`config.mk`:
```
export PLATFORM = asap7
export DESIGN_NAME = soc_gpio_arbiter
export DESIGN_NICKNAME = d
export VERILOG_FILES = /design/src/rtl/soc_gpio_arbiter.sv
export SDC_FILE = /design/constraint.sdc
export NUM_CORES = 1
export LEC_CHECK = 0
export ABC_AREA = 1
export BUFFER_PORTS_ARGS = -buffer_cell BUFx2_ASAP7_75t_R
export CORE_MARGIN = 1.2
export CORE_UTILIZATION = 40
export CORNER = BC
export DETAILED_ROUTE_END_ITERATION = 8
export PLACE_DENSITY_LB_ADDON = 0.05
export SYNTH_ARGS = -nofsm -noshare
export SYNTH_HDL_FRONTEND = slang
export SYNTH_SLANG_ARGS = --single-unit
```
`constraint.sdc`:
```
# times in ps, capacitances in fF
create_clock -name clk -period 390 [get_ports clk]
set_clock_uncertainty 15 [all_clocks]
set_input_delay 39 -clock clk [delete_from_list [all_inputs] [get_ports clk]]
set_output_delay 39 -clock clk [all_outputs]
set_load 2 [all_outputs]
```
`src/rtl/soc_gpio_arbiter.sv`:
```
// Two-master round-robin sequencer for the GPIO register port.
// Grants one access at a time and drives a single-cycle GPIO command.
// It then waits for gpio_ready and answers the granted master with ack or timeout error.
module soc_gpio_arbiter #(
  parameter int unsigned IO_MAP_WIDTH   = 32,
  parameter int unsigned TIMEOUT_CYCLES = 8,
  parameter logic [3:0]  IDLE_ADDR      = 4'hF
) (
  input  logic                    clk,
  input  logic                    rst,
  input  logic                    m0_req,
  input  logic                    m0_we,
  input  logic [3:0]              m0_addr,
  input  logic [IO_MAP_WIDTH-1:0] m0_wdata,
  output logic                    m0_ack,
  output logic                    m0_err,
  output logic [IO_MAP_WIDTH-1:0] m0_rdata,
  input  logic                    m1_req,
  input  logic                    m1_we,
  input  logic [3:0]              m1_addr,
  input  logic [IO_MAP_WIDTH-1:0] m1_wdata,
  output logic                    m1_ack,
  output logic                    m1_err,
  output logic [IO_MAP_WIDTH-1:0] m1_rdata,
  output logic                    gpio_we,
  output logic [3:0]              gpio_addr,
  output logic [IO_MAP_WIDTH-1:0] gpio_wdata,
  input  logic [IO_MAP_WIDTH-1:0] gpio_rdata,
  input  logic                    gpio_ready,
  output logic                    busy,
  output logic                    grant
);

  localparam int unsigned     CNT_W    = $clog2(TIMEOUT_CYCLES) + 1;
  localparam logic [CNT_W-1:0] CNT_LAST = CNT_W'(TIMEOUT_CYCLES - 1);

  typedef enum logic [1:0] {S_IDLE, S_ISSUE, S_WAIT, S_RESP} state_t;

  state_t                  r_state, w_state_nxt;
  logic [CNT_W-1:0]        r_cnt, w_cnt_nxt;
  logic                    r_we, w_we_nxt;
  logic                    r_grant, w_grant_nxt;
  logic                    r_last_grant, w_last_grant_nxt;
  logic                    r_busy, w_busy_nxt;
  logic                    r_gpio_we, w_gpio_we_nxt;
  logic [3:0]              r_gpio_addr, w_gpio_addr_nxt;
  logic [IO_MAP_WIDTH-1:0] r_gpio_wdata, w_gpio_wdata_nxt;
  logic                    r_m0_ack, w_m0_ack_nxt;
  logic                    r_m0_err, w_m0_err_nxt;
  logic [IO_MAP_WIDTH-1:0] r_m0_rdata, w_m0_rdata_nxt;
  logic                    r_m1_ack, w_m1_ack_nxt;
  logic                    r_m1_err, w_m1_err_nxt;
  logic [IO_MAP_WIDTH-1:0] r_m1_rdata, w_m1_rdata_nxt;

  logic                    w_winner;
  logic                    w_sel_we;
  logic [3:0]              w_sel_addr;
  logic [IO_MAP_WIDTH-1:0] w_sel_wdata;
  logic [IO_MAP_WIDTH-1:0] w_resp_rdata;

  // Next-state and next-output decode; every output is registered from these values
  always_comb begin
    w_state_nxt      = r_state;
    w_cnt_nxt        = r_cnt;
    w_we_nxt         = r_we;
    w_grant_nxt      = r_grant;
    w_last_grant_nxt = r_last_grant;
    w_gpio_we_nxt    = 1'b0;
    w_gpio_addr_nxt  = IDLE_ADDR;
    w_gpio_wdata_nxt = r_gpio_wdata;
    w_m0_ack_nxt     = 1'b0;
    w_m0_err_nxt     = 1'b0;
    w_m0_rdata_nxt   = '0;
    w_m1_ack_nxt     = 1'b0;
    w_m1_err_nxt     = 1'b0;
    w_m1_rdata_nxt   = '0;
    // On a tie the master that did not own the previous access wins
    w_winner         = m1_req & (~m0_req | ~r_last_grant);
    w_sel_we         = w_winner ? m1_we    : m0_we;
    w_sel_addr       = w_winner ? m1_addr  : m0_addr;
    w_sel_wdata      = w_winner ? m1_wdata : m0_wdata;
    w_resp_rdata     = r_we ? '0 : gpio_rdata;

    unique case (r_state)
      S_IDLE: begin
        if (m0_req | m1_req) begin
          w_state_nxt      = S_ISSUE;
          w_we_nxt         = w_sel_we;
          w_grant_nxt      = w_winner;
          w_gpio_we_nxt    = w_sel_we;
          w_gpio_addr_nxt  = w_sel_addr;
          w_gpio_wdata_nxt = w_sel_wdata;
        end
      end
      S_ISSUE: begin
        w_cnt_nxt   = '0;
        w_state_nxt = S_WAIT;
      end
      S_WAIT: begin
        // A ready arriving in the final wait cycle still completes normally
        if (gpio_ready) begin
          w_state_nxt = S_RESP;
          if (r_grant) begin
            w_m1_ack_nxt   = 1'b1;
            w_m1_rdata_nxt = w_resp_rdata;
          end else begin
            w_m0_ack_nxt   = 1'b1;
            w_m0_rdata_nxt = w_resp_rdata;
          end
        end else if (r_cnt == CNT_LAST) begin
          w_state_nxt  = S_RESP;
          w_m0_err_nxt = ~r_grant;
          w_m1_err_nxt = r_grant;
        end else begin
          w_cnt_nxt = r_cnt + CNT_W'(1);
        end
      end
      S_RESP: begin
        w_last_grant_nxt = r_grant;
        w_state_nxt      = S_IDLE;
      end
      default: w_state_nxt = S_IDLE;
    endcase

    w_busy_nxt = (w_state_nxt != S_IDLE);
  end

  // State and output registers; reset drops any in-flight access
  always_ff @(posedge clk or posedge rst) begin
    if (rst) begin
      r_state      <= S_IDLE;
      r_cnt        <= '0;
      r_we         <= 1'b0;
      r_grant      <= 1'b0;
      r_last_grant <= 1'b1;
      r_busy       <= 1'b0;
      r_gpio_we    <= 1'b0;
      r_gpio_addr  <= IDLE_ADDR;
      r_gpio_wdata <= '0;
      r_m0_ack     <= 1'b0;
      r_m0_err     <= 1'b0;
      r_m0_rdata   <= '0;
      r_m1_ack     <= 1'b0;
      r_m1_err     <= 1'b0;
      r_m1_rdata   <= '0;
    end else begin
      r_state      <= w_state_nxt;
      r_cnt        <= w_cnt_nxt;
      r_we         <= w_we_nxt;
      r_grant      <= w_grant_nxt;
      r_last_grant <= w_last_grant_nxt;
      r_busy       <= w_busy_nxt;
      r_gpio_we    <= w_gpio_we_nxt;
      r_gpio_addr  <= w_gpio_addr_nxt;
      r_gpio_wdata <= w_gpio_wdata_nxt;
      r_m0_ack     <= w_m0_ack_nxt;
      r_m0_err     <= w_m0_err_nxt;
      r_m0_rdata   <= w_m0_rdata_nxt;
      r_m1_ack     <= w_m1_ack_nxt;
      r_m1_err     <= w_m1_err_nxt;
      r_m1_rdata   <= w_m1_rdata_nxt;
    end
  end

  assign m0_ack     = r_m0_ack;
  assign m0_err     = r_m0_err;
  assign m0_rdata   = r_m0_rdata;
  assign m1_ack     = r_m1_ack;
  assign m1_err     = r_m1_err;
  assign m1_rdata   = r_m1_rdata;
  assign gpio_we    = r_gpio_we;
  assign gpio_addr  = r_gpio_addr;
  assign gpio_wdata = r_gpio_wdata;
  assign busy       = r_busy;
  assign grant      = r_grant;

endmodule

```
==> impl_metrics.py, run 1 <==
metrics = {
    "critical_path": {
        "crit-reg2reg-capture": "gpio_wdata[5]",
        "critical_path_arrival_ps": 279,
        "ff2ff_path_depth": 6,
        "cp-start-kind": "flip-flop",
        "cpMaxStageDelayCell": "DFFASRHQNx1",
        "critical_path.n_buffers_inverters": 2,
        "critPathRequiredTime_ps": 421,
        "critical_path.max_fanout": 52,
        "timing.critical_path.max_delay_family": "flip-flops",
        "critPathCaptureType": "flip-flop",
        "reg_to_reg_slack_setup_ps": 141,
        "worstReg2RegStart": "r_state[0]",
        "slowest_delay_ps": 68,
        "worstPathCellList": "NAND2x1 > AOI21x1 > BUFx6f > OAI21x1 > OAI22x1 > BUFx2",
        "critical_path_class": "flip-flop to flip-flop",
    },
    "floorplanning": {
        "core_area_um2": 179.3,
        "io-pin-count": 218,
        "die_height_um": 16.04,
        "die_area_um2": 257.3,
        "floorplan.initialDensity_pct": 41.51,
        "die_w_um": 16.04,
        "fp-row-count": 49,
    },
    "final_layout": {
        "fillerInstances": 938,
        "nNetsFinal": 1229,
        "syn2layout_area_growth_pct": 66.60,
        "multi_input_area_um2": 22.85,
        "storage_cell_area_um2": 43.59,
        "antenna_cells_inserted": 0,
        "drive_above_1_share_pct": 50.75,
    },
    "detailed_routing": {
        "avgRoutedWirePerCell_um": 1.638,
        "dr.first_iter.drc_count": 104,
        "drc": 0,
        "drt-pass1-iter-count": 4,
        "routed_wl_um": 2013,
        "routed_via_density": 5.503,
        "routed-via-count": 6763,
        "ant_nets": 0,
    },
    "synth": {
        "synthCells": 483,
        "netlist_area_pre_place_um2": 74.43,
        "synth_ff_type": "DFFASRHQNx1",
        "synth_top_cells_by_area": "DFFASRHQNx1, AND3x1, INVx1, OAI22x1, OAI21x1",
        "synth_area_leader_cell": "DFFASRHQNx1",
        "synth.ff_latch_count": 115,
        "post_synth_most_frequent_cells": "INVx1, DFFASRHQNx1, AND3x1, OAI21x1, NOR2x1",
        "synth_sequential_area_ratio_pct": 58.57,
        "yosys.area_share.simple_pct": 16.55,
        "synth-compound-area-share_pct": 13.93,
        "per_instance_average_area_after_synthesis_um2": 0.1541,
        "async_reset_ff_share_pct": 100.0,
        "synth.lib_cells_used.distinct": 23,
        "synthAdderAreaFrac_pct": 0,
        "synth_top_area_share_pct": 58.57,
        "most_numerous_cell_in_the_yosys_netlist": "INVx1",
        "synth_comb_area_leader": "simple AND/OR/NAND/NOR gates",
        "synthXorXnorAreaFrac_pct": 0.2155,
        "synthesis.yosys.warnings": 1,
    },
    "timing": {
        "report.final.slew_viol_count": 0,
        "timing.max_slew.rel_slack_pct": 36.95,
        "rsz_0062_raised_after_global_routing": "no",
        "timing.final.crit_share_pct": 63.74,
        "setup_tns_ps": 0,
        "postLayoutSetupSlackWorst_ps": 141.4,
        "fin_hold_ws_ps": -0.4565,
        "actual_slew_at_the_worst_max_slew_pin_ps": 201.8,
        "fmax_mhz": 4023,
        "post-route-min-period_ps": 248.6,
        "hold_viol_final": 3,
        "finalSetupViolCount": 0,
    },
    "power": {
        "power.switching_fraction_pct": 37.38,
        "power.sequential.fraction_pct": 29.6,
        "clk_pwr_share_pct": 27.4,
        "internal_power_mw": 1.255,
        "irDropWorstVdd_v": 0.006138,
        "combinational_share_of_power_pct": 43.0,
        "cellPowerDensity_nw_per_um2": 16170,
        "p_leak_nw": 58.83,
        "netSwitchingPower_mw": 0.7495,
    },
    "placement": {
        "buffer_ports.inserted": 217,
        "dpl.hpwl_um": 1317,
        "finalWeightedCongestion": 0.5784,
        "dpl_worst_slack_ps": 180.3,
    },
    "global_route": {
        "largest_net_degree_at_the_start_of_global_routing": 53,
        "number_of_global_route_vias_before_repair": 6434,
        "global_route_wire_length_before_repair_um": 3080,
        "grt_overflow_total": 0,
        "gr-usage-all-layers_pct": 9.221,
    },
    "cts": {
        "cts_buffer_depth": 2,
        "num_cts_buffers": 17,
        "clock_tree_from_tritoncts": "done",
        "cts.htree.levels": 4,
        "clk_root_buffer_cell": "BUFx4",
        "insertion_delay_ps": 60,
        "cts_sinks": 115,
        "post_cts.repair.setup_buffers": 0,
        "clock_slew_seen_by_the_registers_of_the_worst_setup_and_hold_paths_ps": 11,
    },
    "status": {
        "violations": "hold timing",
        "status": "complete, but fails checks",
    },
    "run": {
        "cap_viol_max_count": 0,
    },
    "worst_hold_path": {
        "worstHoldPathType": "input pin to asynchronous set/reset pin",
    },
}
-- worst max-delay path by stage --
| stage | startpoint | end | slack (ps) | depth (start not counted) |
|---|---|---|---|---|
| 2_1_floorplan | rst | gpio_addr[0] | 32 | 1 |
| 3_3_place_gp | m0_req | gpio_addr[2] | 183 | 7 |
| 3_5_place_dp | r_state[0] | gpio_wdata[13] | 180 | 5 |
| 4_1_cts | r_state[0] | gpio_wdata[11] | 164 | 6 |
| 5_1_grt | r_state[0] | gpio_wdata[5] | 140 | 6 |
| 6_report | r_state[0] | gpio_wdata[5] | 141 | 6 |
-- sequential cells by signal, indices dropped and copies added, names as in the netlist, 2 cells and up --
signal and cells:
r_state 2, r_cnt 4, m0_rdata 32, gpio_addr 4, gpio_wdata 32, m1_rdata 32
-- per-stage QoR --
stage | util [%] | total power [mW] | area, um^2 | instances
floorplan | - | 1.123 | 79.42 | 597
global placement | 53.64 | 1.278 | 96.18 | 890
CTS | 64.19 | 1.916 | 115.1 | 1107
finish | 69.15 | 2.005 | 124.0 | 1229
detailed placement | 53.64 | 1.285 | 96.18 | 890
global route | 69.15 | 2.074 | 124.0 | 1229
-- metal layers --
layer	up-vias	share of wire, %	wire length, um	GRT usage (%)
M1	2655	-	-	-
M2	3566	35	700	18.33
M3	422	50	999	18.38
M4	120	9.9	200	4.534
M5	0	5.6	113	4.102
M6	0	0	0	0
M7	-	0	0	0
-- cells in the final DEF (no fill, tap or decap), types with 2 or more instances in the layout --
| master | netlist | final |
|---|---|---|
| OR4x1 | 3 | 3 |
| NAND2x1 | 18 | 18 |
| BUFx2 | 12 | 524 |
| INVx3 | 0 | 3 |
| OAI21x1 | 41 | 41 |
| AOI21x1 | 2 | 2 |
| OAI22x1 | 33 | 33 |
| INVx1 | 117 | 116 |
| INVx4 | 0 | 3 |
| BUFx10 | 0 | 16 |
| INVx5 | 0 | 3 |
| TIEHIx1 | 1 | 115 |
| DFFASRHQNx1 | 115 | 115 |
| NOR2x1 | 40 | 40 |
| BUFx3 | 12 | 5 |
| AND3x1 | 67 | 67 |
| INVx2 | 3 | 4 |
| BUFx12 | 0 | 4 |
| AO21x1 | 5 | 5 |
| BUFx8 | 0 | 2 |
| BUFx6f | 5 | 2 |
| NOR2x2 | 2 | 2 |
-- final cells by class --
type,instances,share of cell area (%)
clock inverters,9,0.6349
repair buffers,531,31.39
multi-input cells,218,18.42
inverters,120,4.280
clock buffers,23,3.751
flip-flops and latches,115,35.16
well taps,98,2.305
tie cells,115,4.056
-- power groups by stage --
stage	clock [mW]	sequential (mW)	combinational, mW
global placement	0	0.597	0.682
floorplan	0	0.576	0.547
detailed placement	0	0.597	0.689
CTS	0.555	0.592	0.769
global route	0.570	0.599	0.905
finish	0.550	0.593	0.862
-- kinds of logic after synthesis --
kind of cell	after synthesis
other	1
XOR/XNOR	1
buffers and inverters	149
AND/OR/NAND/NOR	135
flip-flops	115
AO/OA/AOI/OAI	82
-- repair_timing --
item / CTS / global route
hold buffers: 185 / 122
hold endpoints to repair: 105 / 40
resized for setup: 0 / 0
Power figures use the tool's default switching activity.
==> run 2: changes to the inputs <==
==> constraint.sdc (replaced) <==
# times in ps, capacitances in fF
create_clock -name clk -period 200 [get_ports clk]
set_clock_uncertainty 15 [all_clocks]
set_input_delay 20 -clock clk [delete_from_list [all_inputs] [get_ports clk]]
set_output_delay 20 -clock clk [all_outputs]
set_load 2 [all_outputs]
==> impl_metrics.py, run 2 (synthesis results as in run 1) <==
metrics = {
    "status": {
        "status": "complete, but fails checks",
        "violations": "hold timing",
    },
    "timing": {
        "setup_tns_ps": 0,
        "postLayoutSetupSlackWorst_ps": 0.7812,
        "post-route-min-period_ps": 199.2,
        "hold_viol_final": 31,
        "timing.max_slew.rel_slack_pct": 71.43,
        "report.final.slew_viol_count": 0,
        "fmax_mhz": 5020,
        "timing.final.crit_share_pct": 99.61,
        "fin_hold_ws_ps": -15.55,
        "finalSetupViolCount": 0,
        "actual_slew_at_the_worst_max_slew_pin_ps": 91.41,
    },
    "final_layout": {
        "nNetsFinal": 1348,
        "layout_commonest_cell": "BUFx2",
        "instances_no_fill": 1347,
        "final_cell_area_um2": 134.2,
        "syn2layout_area_growth_pct": 80.24,
        "drive_above_1_share_pct": 55.40,
        "antenna_cells_inserted": 0,
        "final_cell_mix": "BUFx2, INVx1, DFFASRHQNx1, TIEHIx1, AND3x1",
        "fillerInstances": 849,
    },
    "cts": {
        "clock_slew_seen_by_the_registers_of_the_worst_setup_and_hold_paths_ps": 12,
        "clock_tree_from_tritoncts": "done",
        "clk_root_buffer_cell": "BUFx4",
        "cts_sinks": 115,
        "num_cts_buffers": 17,
        "cts.repair.resized": 0,
        "insertion_delay_ps": 61,
        "cts_buffer_depth": 2,
        "cts.htree.levels": 4,
    },
    "power": {
        "p_leak_nw": 66.35,
        "cellPowerDensity_nw_per_um2": 29220,
        "total_power_mw": 3.920,
        "irDropWorstVdd_v": 0.01221,
    },
    "critical_path": {
        "critical_path.max_fanout": 26,
        "slowest_delay_ps": 47,
        "path_depth": 5,
        "critical_path_arrival_ps": 228,
        "worstPathCellList": "OAI21x1 > BUFx3 > NOR2x1 > BUFx2 > OAI22x1",
        "critPathRequiredTime_ps": 229,
        "timing.critical_path.max_delay_family": "buffers and inverters",
        "cpMaxStageDelayCell": "DFFASRHQNx1",
        "critPathCaptureType": "flip-flop",
        "critical_path_class": "flip-flop to flip-flop",
        "critical_path.n_buffers_inverters": 2,
        "ff2ff_path_depth": 5,
        "reg_to_reg_slack_setup_ps": 0.8,
        "cp-start-kind": "flip-flop",
    },
    "placement": {
        "dpl.hpwl_um": 1357,
        "finalWeightedCongestion": 0.5593,
        "placed_cells_incl_taps": 902,
        "dpl_cell_area_um2": 98.46,
        "buffer_ports.inserted": 217,
        "dpl_worst_slack_ps": 18.10,
    },
    "detailed_routing": {
        "drt-pass1-iter-count": 4,
        "drc": 0,
        "ant_nets": 0,
        "m4_wirelength_um": 234,
        "routed_wl_um": 2282,
        "routed_via_density": 5.593,
        "m3WireLength_um": 1198,
        "avgRoutedWirePerCell_um": 1.694,
        "routed-via-count": 7534,
        "wl_m2_um": 706,
        "dr.first_iter.drc_count": 125,
    },
    "global_route": {
        "largest_net_degree_at_the_start_of_global_routing": 67,
        "number_of_global_route_vias_before_repair": 6425,
        "global_route_wire_length_before_repair_um": 3079,
        "grt_overflow_total": 0,
        "gr-usage-all-layers_pct": 9.246,
    },
    "run": {
        "cap_viol_max_count": 0,
    },
    "floorplanning": {
        "io-pin-count": 218,
        "floorplan.initialDensity_pct": 41.51,
        "core_area_um2": 179.3,
        "die_w_um": 16.04,
        "fp-row-count": 49,
        "die_height_um": 16.04,
        "die_area_um2": 257.3,
    },
    "worst_hold_path": {
        "worstHoldPathType": "input pin to flip-flop",
        "worst_hold_path.num_cells": 5,
    },
}
## run 2: tightest hold or removal path, stage by stage
cell and delay, ps:
BUFx2 11, BUFx2 12, BUFx2 13, OAI21x1 9, OAI22x1 7
## run 2: where the power goes
part	switching [mW]	internal, mW	total, mW	leakage (nW)
clock network	0.369	0.714	1.08	5.08
registers	0.145	0.975	1.12	12.3
logic	0.932	0.785	1.72	49.0
## run 2: repair_timing
action                     in CTS  in global routing
hold endpoints to repair      192                 94
setup buffers                   0                  1
setup endpoints to repair       0                 10
hold buffers                  187                226
## run 2: final cells by class
cell class	count	area (um^2)	share of cell area (%)
Clock buffer	26	5.074	3.782
Clock inverter	5	0.4228	0.3152
Inverter	120	5.307	3.956
Multi-Input combinational cell	218	22.85	17.03
Sequential cell	115	43.59	32.50
Tap cell	98	2.858	2.130
Tie cell	115	5.030	3.750
Timing Repair Buffer	650	49.02	36.54
## run 2: per-stage QoR
step	util, %	hold slack, ps
6_report	74.81	-15.55
5_1_grt	74.81	-18.16
4_1_cts	65.57	-44.51
3_5_place_dp	54.91	18.48
3_3_place_gp	54.91	18.25
2_1_floorplan	-	4.872
## run 2: layer usage
| metal | GRT usage (%) | share of wire (%) | vias to the layer above |
|---|---|---|---|
| M1 | - | - | 2892 |
| M2 | 17.30 | 31 | 3966 |
| M3 | 19.32 | 52 | 533 |
| M4 | 4.308 | 10 | 143 |
| M5 | 4.353 | 6.3 | 0 |
| M6 | 0 | 0 | 0 |
| M7 | 0 | 0 | - |
## run 2: final timing paths
check,startpoint,endpoint
min,m0_wdata[5],gpio_wdata[5]
min reg2reg,gpio_wdata[20],gpio_wdata[20]
max in group asynchronous,rst,m0_rdata[7]
max,r_last_grant,gpio_wdata[22]
min in group asynchronous,rst,gpio_wdata[6]
max reg2reg,r_last_grant,gpio_wdata[22]
